**src/rtl/regfile_arbiter_if.sv**
```systemverilog
// rtl/regfile_arbiter_if.sv - requester and register-file bus shared by the arbiter and its environment
interface regfile_arbiter_if #(
  parameter int WIDTH = 32,
  parameter int SIZE  = 32,
  parameter int AW    = 5
);
  logic             a_req, b_req;
  logic             a_we, b_we;
  logic [AW-1:0]    a_ra, a_rb, a_wa;
  logic [AW-1:0]    b_ra, b_rb, b_wa;
  logic [WIDTH-1:0] a_wdata, b_wdata;
  logic             a_gnt, b_gnt;
  logic             a_done, b_done;
  logic [WIDTH-1:0] rdata, rdata2;
  logic [SIZE-1:0]  rf_selectR, rf_selectR2, rf_selectW;
  logic             rf_enable;
  logic [WIDTH-1:0] rf_in;
  logic [WIDTH-1:0] rf_out, rf_out2;
  logic             busy;

  modport slave (
    input  a_req, b_req, a_we, b_we, a_ra, a_rb, a_wa, b_ra, b_rb, b_wa,
    input  a_wdata, b_wdata, rf_out, rf_out2,
    output a_gnt, b_gnt, a_done, b_done, rdata, rdata2,
    output rf_selectR, rf_selectR2, rf_selectW, rf_enable, rf_in, busy
  );

  modport master (
    output a_req, b_req, a_we, b_we, a_ra, a_rb, a_wa, b_ra, b_rb, b_wa,
    output a_wdata, b_wdata, rf_out, rf_out2,
    input  a_gnt, b_gnt, a_done, b_done, rdata, rdata2,
    input  rf_selectR, rf_selectR2, rf_selectW, rf_enable, rf_in, busy
  );
endinterface

```
**src/rtl/regfile_arbiter.sv**
```systemverilog
// rtl/regfile_arbiter.sv - two-requester round-robin arbiter in front of a 2-read/1-write register file
module regfile_arbiter #(
  parameter int WIDTH = 32,
  parameter int SIZE  = 32,
  parameter int AW    = 5
) (
  input  logic             clk,
  input  logic             reset,
  regfile_arbiter_if.slave bus
);
  typedef enum logic [1:0] {IDLE, ACCESS, RESP} state_t;

  state_t           state, state_next;
  logic             ptr, ptr_next;
  logic             owner, owner_next;
  logic             winner;
  logic             take;
  logic             lat_we;
  logic [AW-1:0]    lat_ra, lat_rb, lat_wa;
  logic [WIDTH-1:0] lat_wdata;
  logic [WIDTH-1:0] rdata_q, rdata2_q;

  function automatic logic [SIZE-1:0] one_hot(input logic [AW-1:0] idx);
    logic [SIZE-1:0] v;
    v      = '0;
    v[idx] = 1'b1;
    return v;
  endfunction

  // ptr: 0 = A wins a tie, 1 = B wins a tie
  always_comb begin
    winner = ptr;
    if (bus.a_req && !bus.b_req) winner = 1'b0;
    else if (!bus.a_req && bus.b_req) winner = 1'b1;
  end

  always_ff @(posedge clk or negedge reset) begin
    if (!reset) begin
      state <= IDLE;
      ptr   <= 1'b0;
      owner <= 1'b0;
    end else begin
      state <= state_next;
      ptr   <= ptr_next;
      owner <= owner_next;
    end
  end

  always_comb begin
    state_next      = state;
    ptr_next        = ptr;
    owner_next      = owner;
    take            = 1'b0;
    bus.a_gnt       = 1'b0;
    bus.b_gnt       = 1'b0;
    bus.a_done      = 1'b0;
    bus.b_done      = 1'b0;
    bus.rf_selectR  = '0;
    bus.rf_selectR2 = '0;
    bus.rf_selectW  = '0;
    bus.rf_enable   = 1'b0;
    bus.rf_in       = '0;
    case (state)
      IDLE: begin
        if (bus.a_req || bus.b_req) begin
          take       = 1'b1;
          state_next = ACCESS;
          owner_next = winner;
          ptr_next   = !winner;
        end
      end
      ACCESS: begin
        state_next      = RESP;
        bus.a_gnt       = !owner;
        bus.b_gnt       = owner;
        bus.rf_selectR  = one_hot(lat_ra);
        bus.rf_selectR2 = one_hot(lat_rb);
        // r0 is hardwired zero, so writes to it are swallowed here
        if (lat_we && (lat_wa != '0)) begin
          bus.rf_selectW = one_hot(lat_wa);
          bus.rf_enable  = 1'b1;
          bus.rf_in      = lat_wdata;
        end
      end
      RESP: begin
        state_next = IDLE;
        bus.a_done = !owner;
        bus.b_done = owner;
      end
      default: state_next = IDLE;
    endcase
  end

  always_ff @(posedge clk or negedge reset) begin
    if (!reset) begin
      lat_we    <= 1'b0;
      lat_ra    <= '0;
      lat_rb    <= '0;
      lat_wa    <= '0;
      lat_wdata <= '0;
      rdata_q   <= '0;
      rdata2_q  <= '0;
    end else begin
      if (take) begin
        lat_we    <= winner ? bus.b_we    : bus.a_we;
        lat_ra    <= winner ? bus.b_ra    : bus.a_ra;
        lat_rb    <= winner ? bus.b_rb    : bus.a_rb;
        lat_wa    <= winner ? bus.b_wa    : bus.a_wa;
        lat_wdata <= winner ? bus.b_wdata : bus.a_wdata;
      end
      // read buses still show pre-write contents on this edge
      if (state == ACCESS) begin
        rdata_q  <= bus.rf_out;
        rdata2_q <= bus.rf_out2;
      end
    end
  end

  assign bus.busy   = (state != IDLE);
  assign bus.rdata  = rdata_q;
  assign bus.rdata2 = rdata2_q;
endmodule

```
**src/flat_wrapper.sv**
```systemverilog
// flat-port wrapper written by rule: the top's interface ports become plain ports
module regfile_arbiter_flat 
#(
  parameter int WIDTH = 32,
  parameter int SIZE  = 32,
  parameter int AW    = 5
)
  (clk, reset, bus_a_req, bus_b_req, bus_a_we, bus_b_we, bus_a_ra, bus_a_rb, bus_a_wa, bus_b_ra, bus_b_rb, bus_b_wa, bus_a_wdata, bus_b_wdata, bus_rf_out, bus_rf_out2, bus_a_gnt, bus_b_gnt, bus_a_done, bus_b_done, bus_rdata, bus_rdata2, bus_rf_selectR, bus_rf_selectR2, bus_rf_selectW, bus_rf_enable, bus_rf_in, bus_busy);
  regfile_arbiter_if #(.WIDTH(WIDTH), .SIZE(SIZE), .AW(AW)) bus_i ();
  input  logic clk;
  input  logic reset;
  input wire logic [$bits(bus_i.a_req)-1:0] bus_a_req;
  input wire logic [$bits(bus_i.b_req)-1:0] bus_b_req;
  input wire logic [$bits(bus_i.a_we)-1:0] bus_a_we;
  input wire logic [$bits(bus_i.b_we)-1:0] bus_b_we;
  input wire logic [$bits(bus_i.a_ra)-1:0] bus_a_ra;
  input wire logic [$bits(bus_i.a_rb)-1:0] bus_a_rb;
  input wire logic [$bits(bus_i.a_wa)-1:0] bus_a_wa;
  input wire logic [$bits(bus_i.b_ra)-1:0] bus_b_ra;
  input wire logic [$bits(bus_i.b_rb)-1:0] bus_b_rb;
  input wire logic [$bits(bus_i.b_wa)-1:0] bus_b_wa;
  input wire logic [$bits(bus_i.a_wdata)-1:0] bus_a_wdata;
  input wire logic [$bits(bus_i.b_wdata)-1:0] bus_b_wdata;
  input wire logic [$bits(bus_i.rf_out)-1:0] bus_rf_out;
  input wire logic [$bits(bus_i.rf_out2)-1:0] bus_rf_out2;
  output wire logic [$bits(bus_i.a_gnt)-1:0] bus_a_gnt;
  output wire logic [$bits(bus_i.b_gnt)-1:0] bus_b_gnt;
  output wire logic [$bits(bus_i.a_done)-1:0] bus_a_done;
  output wire logic [$bits(bus_i.b_done)-1:0] bus_b_done;
  output wire logic [$bits(bus_i.rdata)-1:0] bus_rdata;
  output wire logic [$bits(bus_i.rdata2)-1:0] bus_rdata2;
  output wire logic [$bits(bus_i.rf_selectR)-1:0] bus_rf_selectR;
  output wire logic [$bits(bus_i.rf_selectR2)-1:0] bus_rf_selectR2;
  output wire logic [$bits(bus_i.rf_selectW)-1:0] bus_rf_selectW;
  output wire logic [$bits(bus_i.rf_enable)-1:0] bus_rf_enable;
  output wire logic [$bits(bus_i.rf_in)-1:0] bus_rf_in;
  output wire logic [$bits(bus_i.busy)-1:0] bus_busy;
  assign bus_i.a_req = bus_a_req;
  assign bus_i.b_req = bus_b_req;
  assign bus_i.a_we = bus_a_we;
  assign bus_i.b_we = bus_b_we;
  assign bus_i.a_ra = bus_a_ra;
  assign bus_i.a_rb = bus_a_rb;
  assign bus_i.a_wa = bus_a_wa;
  assign bus_i.b_ra = bus_b_ra;
  assign bus_i.b_rb = bus_b_rb;
  assign bus_i.b_wa = bus_b_wa;
  assign bus_i.a_wdata = bus_a_wdata;
  assign bus_i.b_wdata = bus_b_wdata;
  assign bus_i.rf_out = bus_rf_out;
  assign bus_i.rf_out2 = bus_rf_out2;
  assign bus_a_gnt = bus_i.a_gnt;
  assign bus_b_gnt = bus_i.b_gnt;
  assign bus_a_done = bus_i.a_done;
  assign bus_b_done = bus_i.b_done;
  assign bus_rdata = bus_i.rdata;
  assign bus_rdata2 = bus_i.rdata2;
  assign bus_rf_selectR = bus_i.rf_selectR;
  assign bus_rf_selectR2 = bus_i.rf_selectR2;
  assign bus_rf_selectW = bus_i.rf_selectW;
  assign bus_rf_enable = bus_i.rf_enable;
  assign bus_rf_in = bus_i.rf_in;
  assign bus_busy = bus_i.busy;
  regfile_arbiter #(.WIDTH(WIDTH), .SIZE(SIZE), .AW(AW)) u_core (.clk(clk), .reset(reset), .bus(bus_i));
endmodule
```
**config.mk**
```make
export PLATFORM = asap7
export DESIGN_NAME = regfile_arbiter_flat
export DESIGN_NICKNAME = d
export VERILOG_FILES = /design/src/rtl/regfile_arbiter_if.sv /design/src/rtl/regfile_arbiter.sv /design/src/flat_wrapper.sv
export SDC_FILE = /design/constraint.sdc
export NUM_CORES = 1
export LEC_CHECK = 0
export BUFFER_PORTS_ARGS = -buffer_cell BUFx3_ASAP7_75t_R
export CAP_MARGIN = 0
export CORE_MARGIN = 1
export CORE_UTILIZATION = 48
export CORNER = TC
export DETAILED_ROUTE_END_ITERATION = 8
export PLACE_DENSITY = 0.83
export REMOVE_ABC_BUFFERS = 1
export SLEW_MARGIN = 20
export SYNTH_ARGS = -nofsm -noshare
export SYNTH_HDL_FRONTEND = slang
export SYNTH_SLANG_ARGS = --single-unit
```
**constraint.sdc**
```tcl
# times in ps, capacitances in fF
create_clock -name clk -period 315 [get_ports clk]
set_input_delay 47.25 -clock clk [delete_from_list [all_inputs] [get_ports clk]]
set_output_delay 47.25 -clock clk [all_outputs]
set_load 1 [all_outputs]
```
==> results.toml, run 1 <==
[status]
failed_checks = "negative setup slack"
status = "finished, violations left"

[sta]
fin_ws_ps = -44.1
relSlewSlack = 0.535
hold_viol = 0
tightest_slew_ps = 149
setup_viol = 130
maxSlewViolCount = 0
finalClockSkew_ps = 4.69
fin_crit_sh = 1.14
rsz0062_at_grt = "yes"
fin_crit_ps = 359
max_freq_mhz = 2780
hold_ws_ps = 8.78

[grt]
grt_usage = 0.160
grt.overflow.total = 0
grt_max_degree = 65
grt_pass1_wl_mm = 4.97
first_global_vias = 9077

[floorplanning]
die_w_um = 15.7
core_area_um2 = 184
floorplan.rows = 50
dieArea_um2 = 246
dieHeight_um = 15.7
ios = 362
start_util = 0.488

[logic_synthesis]
ys_seq_elements = 116
postSynthCellCount = 649
synth_cell_types = 25
yosys-top-cells-area = "DFFASRHQNx1 49%, AO222x2 9.3%, AND3x1 9.2%"
synth_commonest_cells = "120 x INVx1, 116 x DFFASRHQNx1, 95 x AND3x1"
seq_area_frac_synth = 0.488
async_reset_ff_frac = 1.00
synth_top_area_cell = "DFFASRHQNx1"
netlist_area_um2 = 90.0
synth_top_area_frac = 0.488
synthFlopType = "DFFASRHQNx1"
yosysMostFrequentCell = "INVx1"
avgSynthCellArea_um2 = 0.139
synth-warning-count = 1

[routing]
m3_wirelength_mm = 1.69
drcViolationCount = 0
drt-total-wl_mm = 3.52
first_pass_iters = 5
vias = 10200
wl_m2_um = 991
wire_per_inst_um = 2.45
route.m4.wl_um = 666
via_per_inst = 7.07
dr.first_iter.drc_count = 318
antenna_left = 0

[hold_path]
hold_path_class = "primary input to flop"

[power]
power_w = 0.00314
cellPowerDensity_mw_per_mm2 = 20700
p_leak_nw = 136
ir_worst_vdd_uv = 6500

[clock_network]
cts_buffer_depth = 2
root_buffer = "BUFx4"
clock_latency_ps = 82
clock_sinks = 116
clk_transition_reported_paths_ps = 15
ctsHtreeMaxLevel = 4
numCtsBuffers = 17
cts_tree = "built"

[setup_path]
r2r_slack_ps = 1
crit_chain = "AND5x1 > OR4x2 > BUFx6f > NOR2x1 > BUFx3"
slowest_delay_ps = 66
end_kind = "primary output"
start_kind = "flop"
critPathSlowestCell = "DFFASRHQNx1"
cp_max_fo = 8
worstPathRequired_ps = 268
path_buf_inv = 2
cp.arrival_ps = 312
path_class = "flop to primary output"
cp_top_family = "simple AND/OR/NAND/NOR gates"

[placement]
hpwl_mm = 2.19
dp.cells = 1198
place_ws_ps = 23.5
portBuffers = 360
gp_congestion = 0.616

[cells_and_area]
antenna_cells = 0
fillCellCount = 693
finalNetCount = 1489
regArea_um2 = 44.0
multi_input_area_um2 = 38.0
area_growth_syn_to_layout_pct = 68.9
layout-drive-gt1-share = 0.566
fin_cells = 1436

[flow_run]
drv_cap = 0
[final timing paths]
check / to / depth (start not counted) / startpoint
setup / recovery: bus_rf_in[20] / 5 / u_core.lat_wa[1]$_DFFE_PN0P_
hold / removal: u_core.lat_wdata[25]$_DFFE_PN0P_ / 3 / bus_a_wdata[25]
setup reg to reg: u_core.lat_wdata[28]$_DFFE_PN0P_ / 7 / u_core.state[1]$_DFFE_PN0P_
hold reg to reg: u_core.bus.rdata[23]$_DFFE_PN0P_ / 2 / u_core.bus.rdata[23]$_DFFE_PN0P_
max in group asynchronous: u_core.state[0]$_DFFE_PN0P_ / 5 / reset
min in group asynchronous: u_core.lat_wdata[15]$_DFFE_PN0P_ / 4 / reset
[worst register-to-register path: stages (launching register included)]
cell and delay, ps:
DFFASRHQNx1 55, BUFx3 28, BUFx3 27, AND2x4 24, OA211x2 47, BUFx6f 35, AO222x2 72, BUFx2 21
[where the power goes]
| group | leakage, nW | internal, W | total (W) | switching, W |
|---|---|---|---|---|
| logic | 108 | 0.000914 | 0.00178 | 0.000864 |
| registers | 19.8 | 0.000748 | 0.000869 | 0.000121 |
| clock network | 7.49 | 0.000313 | 0.000497 | 0.000183 |
[state kept, by name, indices dropped and copies added, names as in the netlist]
| register | count |
|---|---|
| u_core.lat_rb | 5 |
| u_core.ptr | 1 |
| u_core.lat_wa | 5 |
| u_core.lat_ra | 5 |
| u_core.lat_we | 1 |
| u_core.lat_wdata | 32 |
| u_core.owner | 1 |
| u_core.bus.rdata2 | 32 |
| u_core.bus.rdata | 32 |
| u_core.state | 2 |
[stage by stage]
step	instance area, um^2	TNS, ps	util
finish	152	-3170	0.825
global route	152	-4185	0.825
CTS	150	-2686	0.815
detailed placement	128	0	0.693
global placement	128	0	0.693
floorplan	90.8	-52188	-
[final cells by class]
cell class              instances  share of cell area
clock buffers                  25              0.0312
clock inverters                 5             0.00278
inverters                     122              0.0372
multi-input cells             357               0.250
flip-flops and latches        116               0.289
well taps                     100              0.0192
tie cells                     117              0.0336
repair buffers                592               0.336
repair inverters                2             0.00105
[what timing repair did]
item,4_1_cts,5_1_grt
pin swaps,38,29
cloned,7,0
setup endpoints to repair,132,130
setup buffers,29,10
gates resized for setup,63,19
hold endpoints to repair,145,0
hold buffers,164,0
[cell families after synthesis]
kind of cell	synth area share
compound gates	0.163
flops	0.488
buf+inv	0.107
other cells	0.000972
simple gates	0.241
[placed cells by master, fill, tap and decap left out, drive strengths merged, types with 28 or more instances in the layout]
| master | netlist | layout |
|---|---|---|
| AO222 | 48 | 48 |
| AO21 | 64 | 64 |
| AND3 | 95 | 96 |
| DFFASRHQN | 116 | 116 |
| AND2 | 51 | 51 |
| NOR2 | 46 | 46 |
| AND4 | 28 | 28 |
| TIEHI | 1 | 116 |
| INV | 122 | 129 |
| BUF | 53 | 617 |
[metal layers]
metal  share of wire  track usage  up-vias
M7           0.00028            0        -
M6           0.00085            0        2
M5             0.048       0.0483        4
M4              0.19       0.0866      230
M3              0.48        0.328     1305
M2              0.28        0.323     5142
M1                 -            -     3468
(Power assumes the default switching activity.)
==> run 2: changes to the inputs <==
CORE_UTILIZATION = 43   (was 48)
PLACE_DENSITY = 0.79   (was 0.83)
clock period = 320 ps   (was 315 ps; I/O delays follow)
==> run 2 against run 1 <==
  * Setup slack better by 11 ps
  * First-iteration DRC count fell by 9.7%
  * The run still ends with negative setup slack unresolved
  * Core utilization down 8.3 points
  * Via count is 3.8% lower
  * Clock power shrank 4.2%
  * Die area grew 10%
  * Count of clock-buffer cells in the layout shrank 6
  * Final cell count increased by 0.35%
  * Critical endpoint is now bus_rf_in[14]
  * Combinational power is 9.6% lower
==> results.toml, run 2 (synthesis gave the netlist of run 1 again) <==
[status]
status = "finished, violations left"
failed_checks = "negative setup slack"

[setup_path]
start_kind = "flop"
timing.rr.end = "u_core.lat_wdata[10]$_DFFE_PN0P_"
cp_max_fo = 8
cp.arrival_ps = 305
worstPathRequired_ps = 272
r2r_slack_ps = -3
rr_worst_depth = 8
path_class = "flop to primary output"
end_kind = "primary output"
r2r_start = "u_core.state[1]$_DFFE_PN0P_"

[hold_path]
whs_path_depth = 3
whs_endpoint = "u_core.lat_wdata[8]$_DFFE_PN0P_"
hold_path_class = "primary input to flop"
worstHoldStart = "bus_b_wdata[8]"

[sta]
relSlewSlack = 0.442
fin_crit_ps = 353
rsz0062_at_grt = "yes"
setup_viol = 152
max_freq_mhz = 2830
hold_viol = 0
maxSlewViolCount = 0
fin_ws_ps = -33.3
fin_crit_sh = 1.10
fin_setup_tns_ps = -2243
finalClockSkew_ps = 4.49
tightest_slew_ps = 179

[clock_network]
clock_sinks = 116
clock_latency_ps = 82
clk_transition_reported_paths_ps = 16
cts_tree = "built"
cts_buffer_depth = 2
root_buffer = "BUFx4"
numCtsBuffers = 17
ctsHtreeMaxLevel = 4

[routing]
via_per_inst = 6.78
drcViolationCount = 0
first_pass_iters = 4
antenna_left = 0
vias = 9769
wire_per_inst_um = 2.32
drt-total-wl_mm = 3.34
dr.first_iter.drc_count = 287

[grt]
grt_max_degree = 65
grt_usage = 0.143
grt_pass1_wl_mm = 4.86
grt.overflow.total = 0
first_global_vias = 9054

[cells_and_area]
finalNetCount = 1486
area_growth_syn_to_layout_pct = 69.9
layout-drive-gt1-share = 0.567
final_cell_mix = "393 x BUFx3, 163 x BUFx2, 116 x DFFASRHQNx1, 116 x TIEHIx1, 112 x INVx1"
final_util = 0.741
antenna_cells = 0
mostFrequentLayoutCell = "BUFx3"
fin_cells = 1441

[placement]
place_ws_ps = 25.4
gp_congestion = 0.622
hpwl_mm = 2.23
dp.cells = 1203
portBuffers = 360

[floorplanning]
start_util = 0.436
dieArea_um2 = 271
dieHeight_um = 16.5
floorplan.rows = 53
core_area_um2 = 206
ios = 362
die_w_um = 16.5

[flow_run]
drv_cap = 0

[power]
cellPowerDensity_mw_per_mm2 = 19200
power_w = 0.00294
p_leak_nw = 136
ir_worst_vdd_uv = 6720
==> run 2: changes by cell type in the layout (fill, tap and decap cells not counted), moves of 3 or more <==
| cell | delta |
|---|---|
| INVx5 | +5 |
| BUFx3 | -9 |
| BUFx2 | -3 |
| INVx3 | +3 |
| NOR2x2 | +6 |
| NOR2x1 | -6 |
==> run 2: routing by layer <==
| layer | global-route usage | vias to the layer above | routed length (um) |
|---|---|---|---|
| M1 | - | 3466 | - |
| M2 | 0.299 | 5001 | 973 |
| M3 | 0.279 | 1110 | 1550 |
| M4 | 0.0851 | 190 | 657 |
| M5 | 0.0429 | 2 | 160 |
| M6 | 0 | 0 | 2 |
| M7 | 0 | - | 0 |
==> run 2: timing repair <==
action	4_1_cts	5_1_grt
resized for setup	46	44
hold endpoints to repair	156	0
pin swaps	18	59
setup endpoints to repair	130	176
setup buffers	18	13
hold buffers	163	0
gates cloned	6	6
==> run 2: critical path: stages (launching register included) <==
cell and delay (ps):
DFFASRHQNx1 64, AND5x1 29, OR4x1 47, BUFx6f 25, BUFx12f 21, NOR2x1 12, BUFx3 20
==> run 2: worst max path at each step <==
stage | to | start | slack (ps)
6_report | bus_rf_in[14] | u_core.lat_wa[2]$_DFFE_PN0P_ | -33
5_1_grt | bus_rf_in[14] | u_core.lat_wa[2]$_DFFE_PN0P_ | -43
4_1_cts | bus_rf_in[26] | u_core.lat_wa[2]$_DFFE_PN0P_ | -34
3_5_place_dp | u_core.bus.rdata2[15]$_DFFE_PN0P_ | u_core.state[0]$_DFFE_PN0P_ | 25
3_3_place_gp | bus_rf_selectW[6] | u_core.state[1]$_DFFE_PN0P_ | 30
2_1_floorplan | bus_rf_selectR2[0] | u_core.state[1]$_DFFE_PN0P_ | -363
==> run 2: metrics by stage <==
step                instance area, um^2  hold WS (ps)
finish                              153          8.54
CTS                                 149          6.17
detailed placement                  128          65.4
floorplan                          90.8          26.8
global route                        153          2.95
global placement                    128          64.5
==> run 2: area by class of cell <==
cell class	count	area [um^2]
Tap cell	106	3.09
Fill cell	912	53.4
Multi-Input combinational cell	358	38.5
Inverter	122	5.58
Clock buffer	19	3.78
Clock inverter	13	1.40
Timing Repair Buffer	588	51.4
Timing Repair inverter	2	0.160
Sequential cell	116	44.0
Tie cell	117	5.12
==> run 2: report_power, final <==
| group | switching, W | internal, W |
|---|---|---|
| clock network | 0.000212 | 0.000265 |
| logic | 0.000793 | 0.000821 |
| registers | 0.000118 | 0.000735 |
==> run 3: changes to the inputs <==
CORE_UTILIZATION = 50   (was 43)
PLACE_DENSITY = 0.86   (was 0.79)
clock period = 440 ps   (was 320 ps; I/O delays follow)
==> run 3 against run 2 <==
  * The flow now finishes without violations
  * Critical path depth shrank 1
  * Sequential share of layout area up 4.7 points
  * Register-to-register slack better by 99 ps
  * Combinational power is 43% lower
  * Core utilization hardly changed
  * Final cell count shrank 16%
  * First-iteration DRC count increased by 32%
==> results.toml, run 3 (synthesis gave the netlist of run 1 again) <==
[setup_path]
timing.rr.end = "u_core.lat_ra[3]$_DFFE_PN0P_"
worstPathRequired_ps = 374
cp_max_fo = 33
rr_worst_depth = 4
r2r_slack_ps = 96
path_class = "flop to primary output"
r2r_start = "u_core.state[1]$_DFFE_PN0P_"
cp.arrival_ps = 369
start_kind = "flop"
end_kind = "primary output"

[sta]
finalClockSkew_ps = 5.12
fin_crit_sh = 0.988
fin_crit_ps = 435
rsz0062_at_grt = "no"
setup_viol = 0
relSlewSlack = 0.347
maxSlewViolCount = 0
hold_viol = 0
max_freq_mhz = 2300
tightest_slew_ps = 209

[power]
p_comb_frac = 0.482
p_clk_frac = 0.182
p_leak_nw = 112
intPower_w = 0.00121
power_switching_w = 0.000707
power_w = 0.00192
sw_frac_of_total = 0.368
ir_worst_vdd_uv = 4400
cellPowerDensity_mw_per_mm2 = 14600
pwr-share-seq = 0.336

[floorplanning]
die_w_um = 15.4
dieArea_um2 = 238
dieHeight_um = 15.4
core_area_um2 = 177
ios = 362
start_util = 0.508
floorplan.rows = 49

[placement]
portBuffers = 360
dp.cells = 1179
gp_congestion = 0.609
hpwl_mm = 2.09

[hold_path]
whs_endpoint = "u_core.lat_wdata[19]$_DFFE_PN0P_"
whs_path_depth = 2
hold_path_class = "primary input to flop"
worstHoldStart = "bus_b_wdata[19]"

[cells_and_area]
mostFrequentLayoutCell = "BUFx3"
layout-drive-gt1-share = 0.451
antenna_cells = 0
fillCellCount = 916
fin_cells = 1208
final_util = 0.742
final_cell_mix = "366 x BUFx3, 120 x INVx1, 116 x DFFASRHQNx1, 116 x TIEHIx1, 95 x AND3x1"
finalNetCount = 1264
area_growth_syn_to_layout_pct = 45.9

[clock_network]
postCtsSetupBuffers = 0
ctsHtreeMaxLevel = 4
clk_transition_reported_paths_ps = 14
post_cts_resized = 0
clock_sinks = 116
ctsHoldBuffers = 0
clock_latency_ps = 82
cts_tree = "built"
cts_buffer_depth = 2
numCtsBuffers = 17
root_buffer = "BUFx4"

[grt]
grt_pass1_wl_mm = 4.15
grt_max_degree = 81
first_global_vias = 7584
grt_usage = 0.136
grt.overflow.total = 0

[routing]
dr.first_iter.drc_count = 378
first_pass_iters = 6
via_per_inst = 6.99
antenna_left = 0
wire_per_inst_um = 2.28
drcViolationCount = 0
drt-total-wl_mm = 2.75
vias = 8443

[status]
status = "finished, final reports clean"

[flow_run]
drv_cap = 0
[run 3: critical path, cell delays in order, from the launching register on]
cell and delay (ps):
DFFASRHQNx1 91, AND5x1 37, OR4x1 37, BUFx4 46
NOR2x1 23, BUFx3 22
[run 3: through the flow]
stage / instance area [um^2] / hold WS [ps] / worst slack [ps] / TNS (ps)
detailed placement: 126 / 65.2 / 95.6 / 0
finish: 131 / 9.66 / 5.27 / 0
CTS: 131 / 8.42 / 7.32 / 0
global route: 131 / 5.61 / 2.64 / 0
floorplan: 90.8 / 44.8 / -261 / -24095
global placement: 126 / 64.2 / 101 / 0
[run 3: per-layer routing]
layer / wire (um) / track usage
M6: 0 / 0
M7: 0 / 0
M2: 869 / 0.297
M4: 526 / 0.0928
M3: 1200 / 0.239
M5: 156 / 0.0507
[run 3: area by class of cell]
cell class / instances / area, um^2 / share of cell area
sequential: 116 / 44.0 / 0.335
multi-input combinational: 356 / 36.3 / 0.276
timing repair buffer: 370 / 32.6 / 0.248
inverter: 122 / 5.41 / 0.0412
tie: 117 / 5.12 / 0.0389
clock buffer: 27 / 4.97 / 0.0378
tap: 98 / 2.86 / 0.0217
clock inverter: 2 / 0.146 / 0.00111
[run 3: how the worst max path moves through the flow]
stage                                       startpoint                  to  slack (ps)
after floorplan            u_core.state[1]$_DFFE_PN0P_  bus_rf_selectR2[0]        -261
after global placement    u_core.lat_wa[4]$_DFFE_PN0P_       bus_rf_in[12]         101
after detailed placement  u_core.lat_wa[4]$_DFFE_PN0P_       bus_rf_in[24]          96
after CTS                 u_core.lat_wa[4]$_DFFE_PN0P_       bus_rf_in[24]           7
after global routing      u_core.lat_wa[4]$_DFFE_PN0P_       bus_rf_in[14]           3
final                     u_core.lat_wa[4]$_DFFE_PN0P_       bus_rf_in[24]           5
[run 3: power by group through the flow]
stage	Sequential [W]	Clock, W	Combinational (W)
global placement	0.000649	0	0.000906
finish	0.000646	0.000349	0.000925
global route	0.000654	0.000361	0.000964
CTS	0.000644	0.000351	0.000920
detailed placement	0.000647	0	0.000918
floorplan	0.000662	0	0.000579
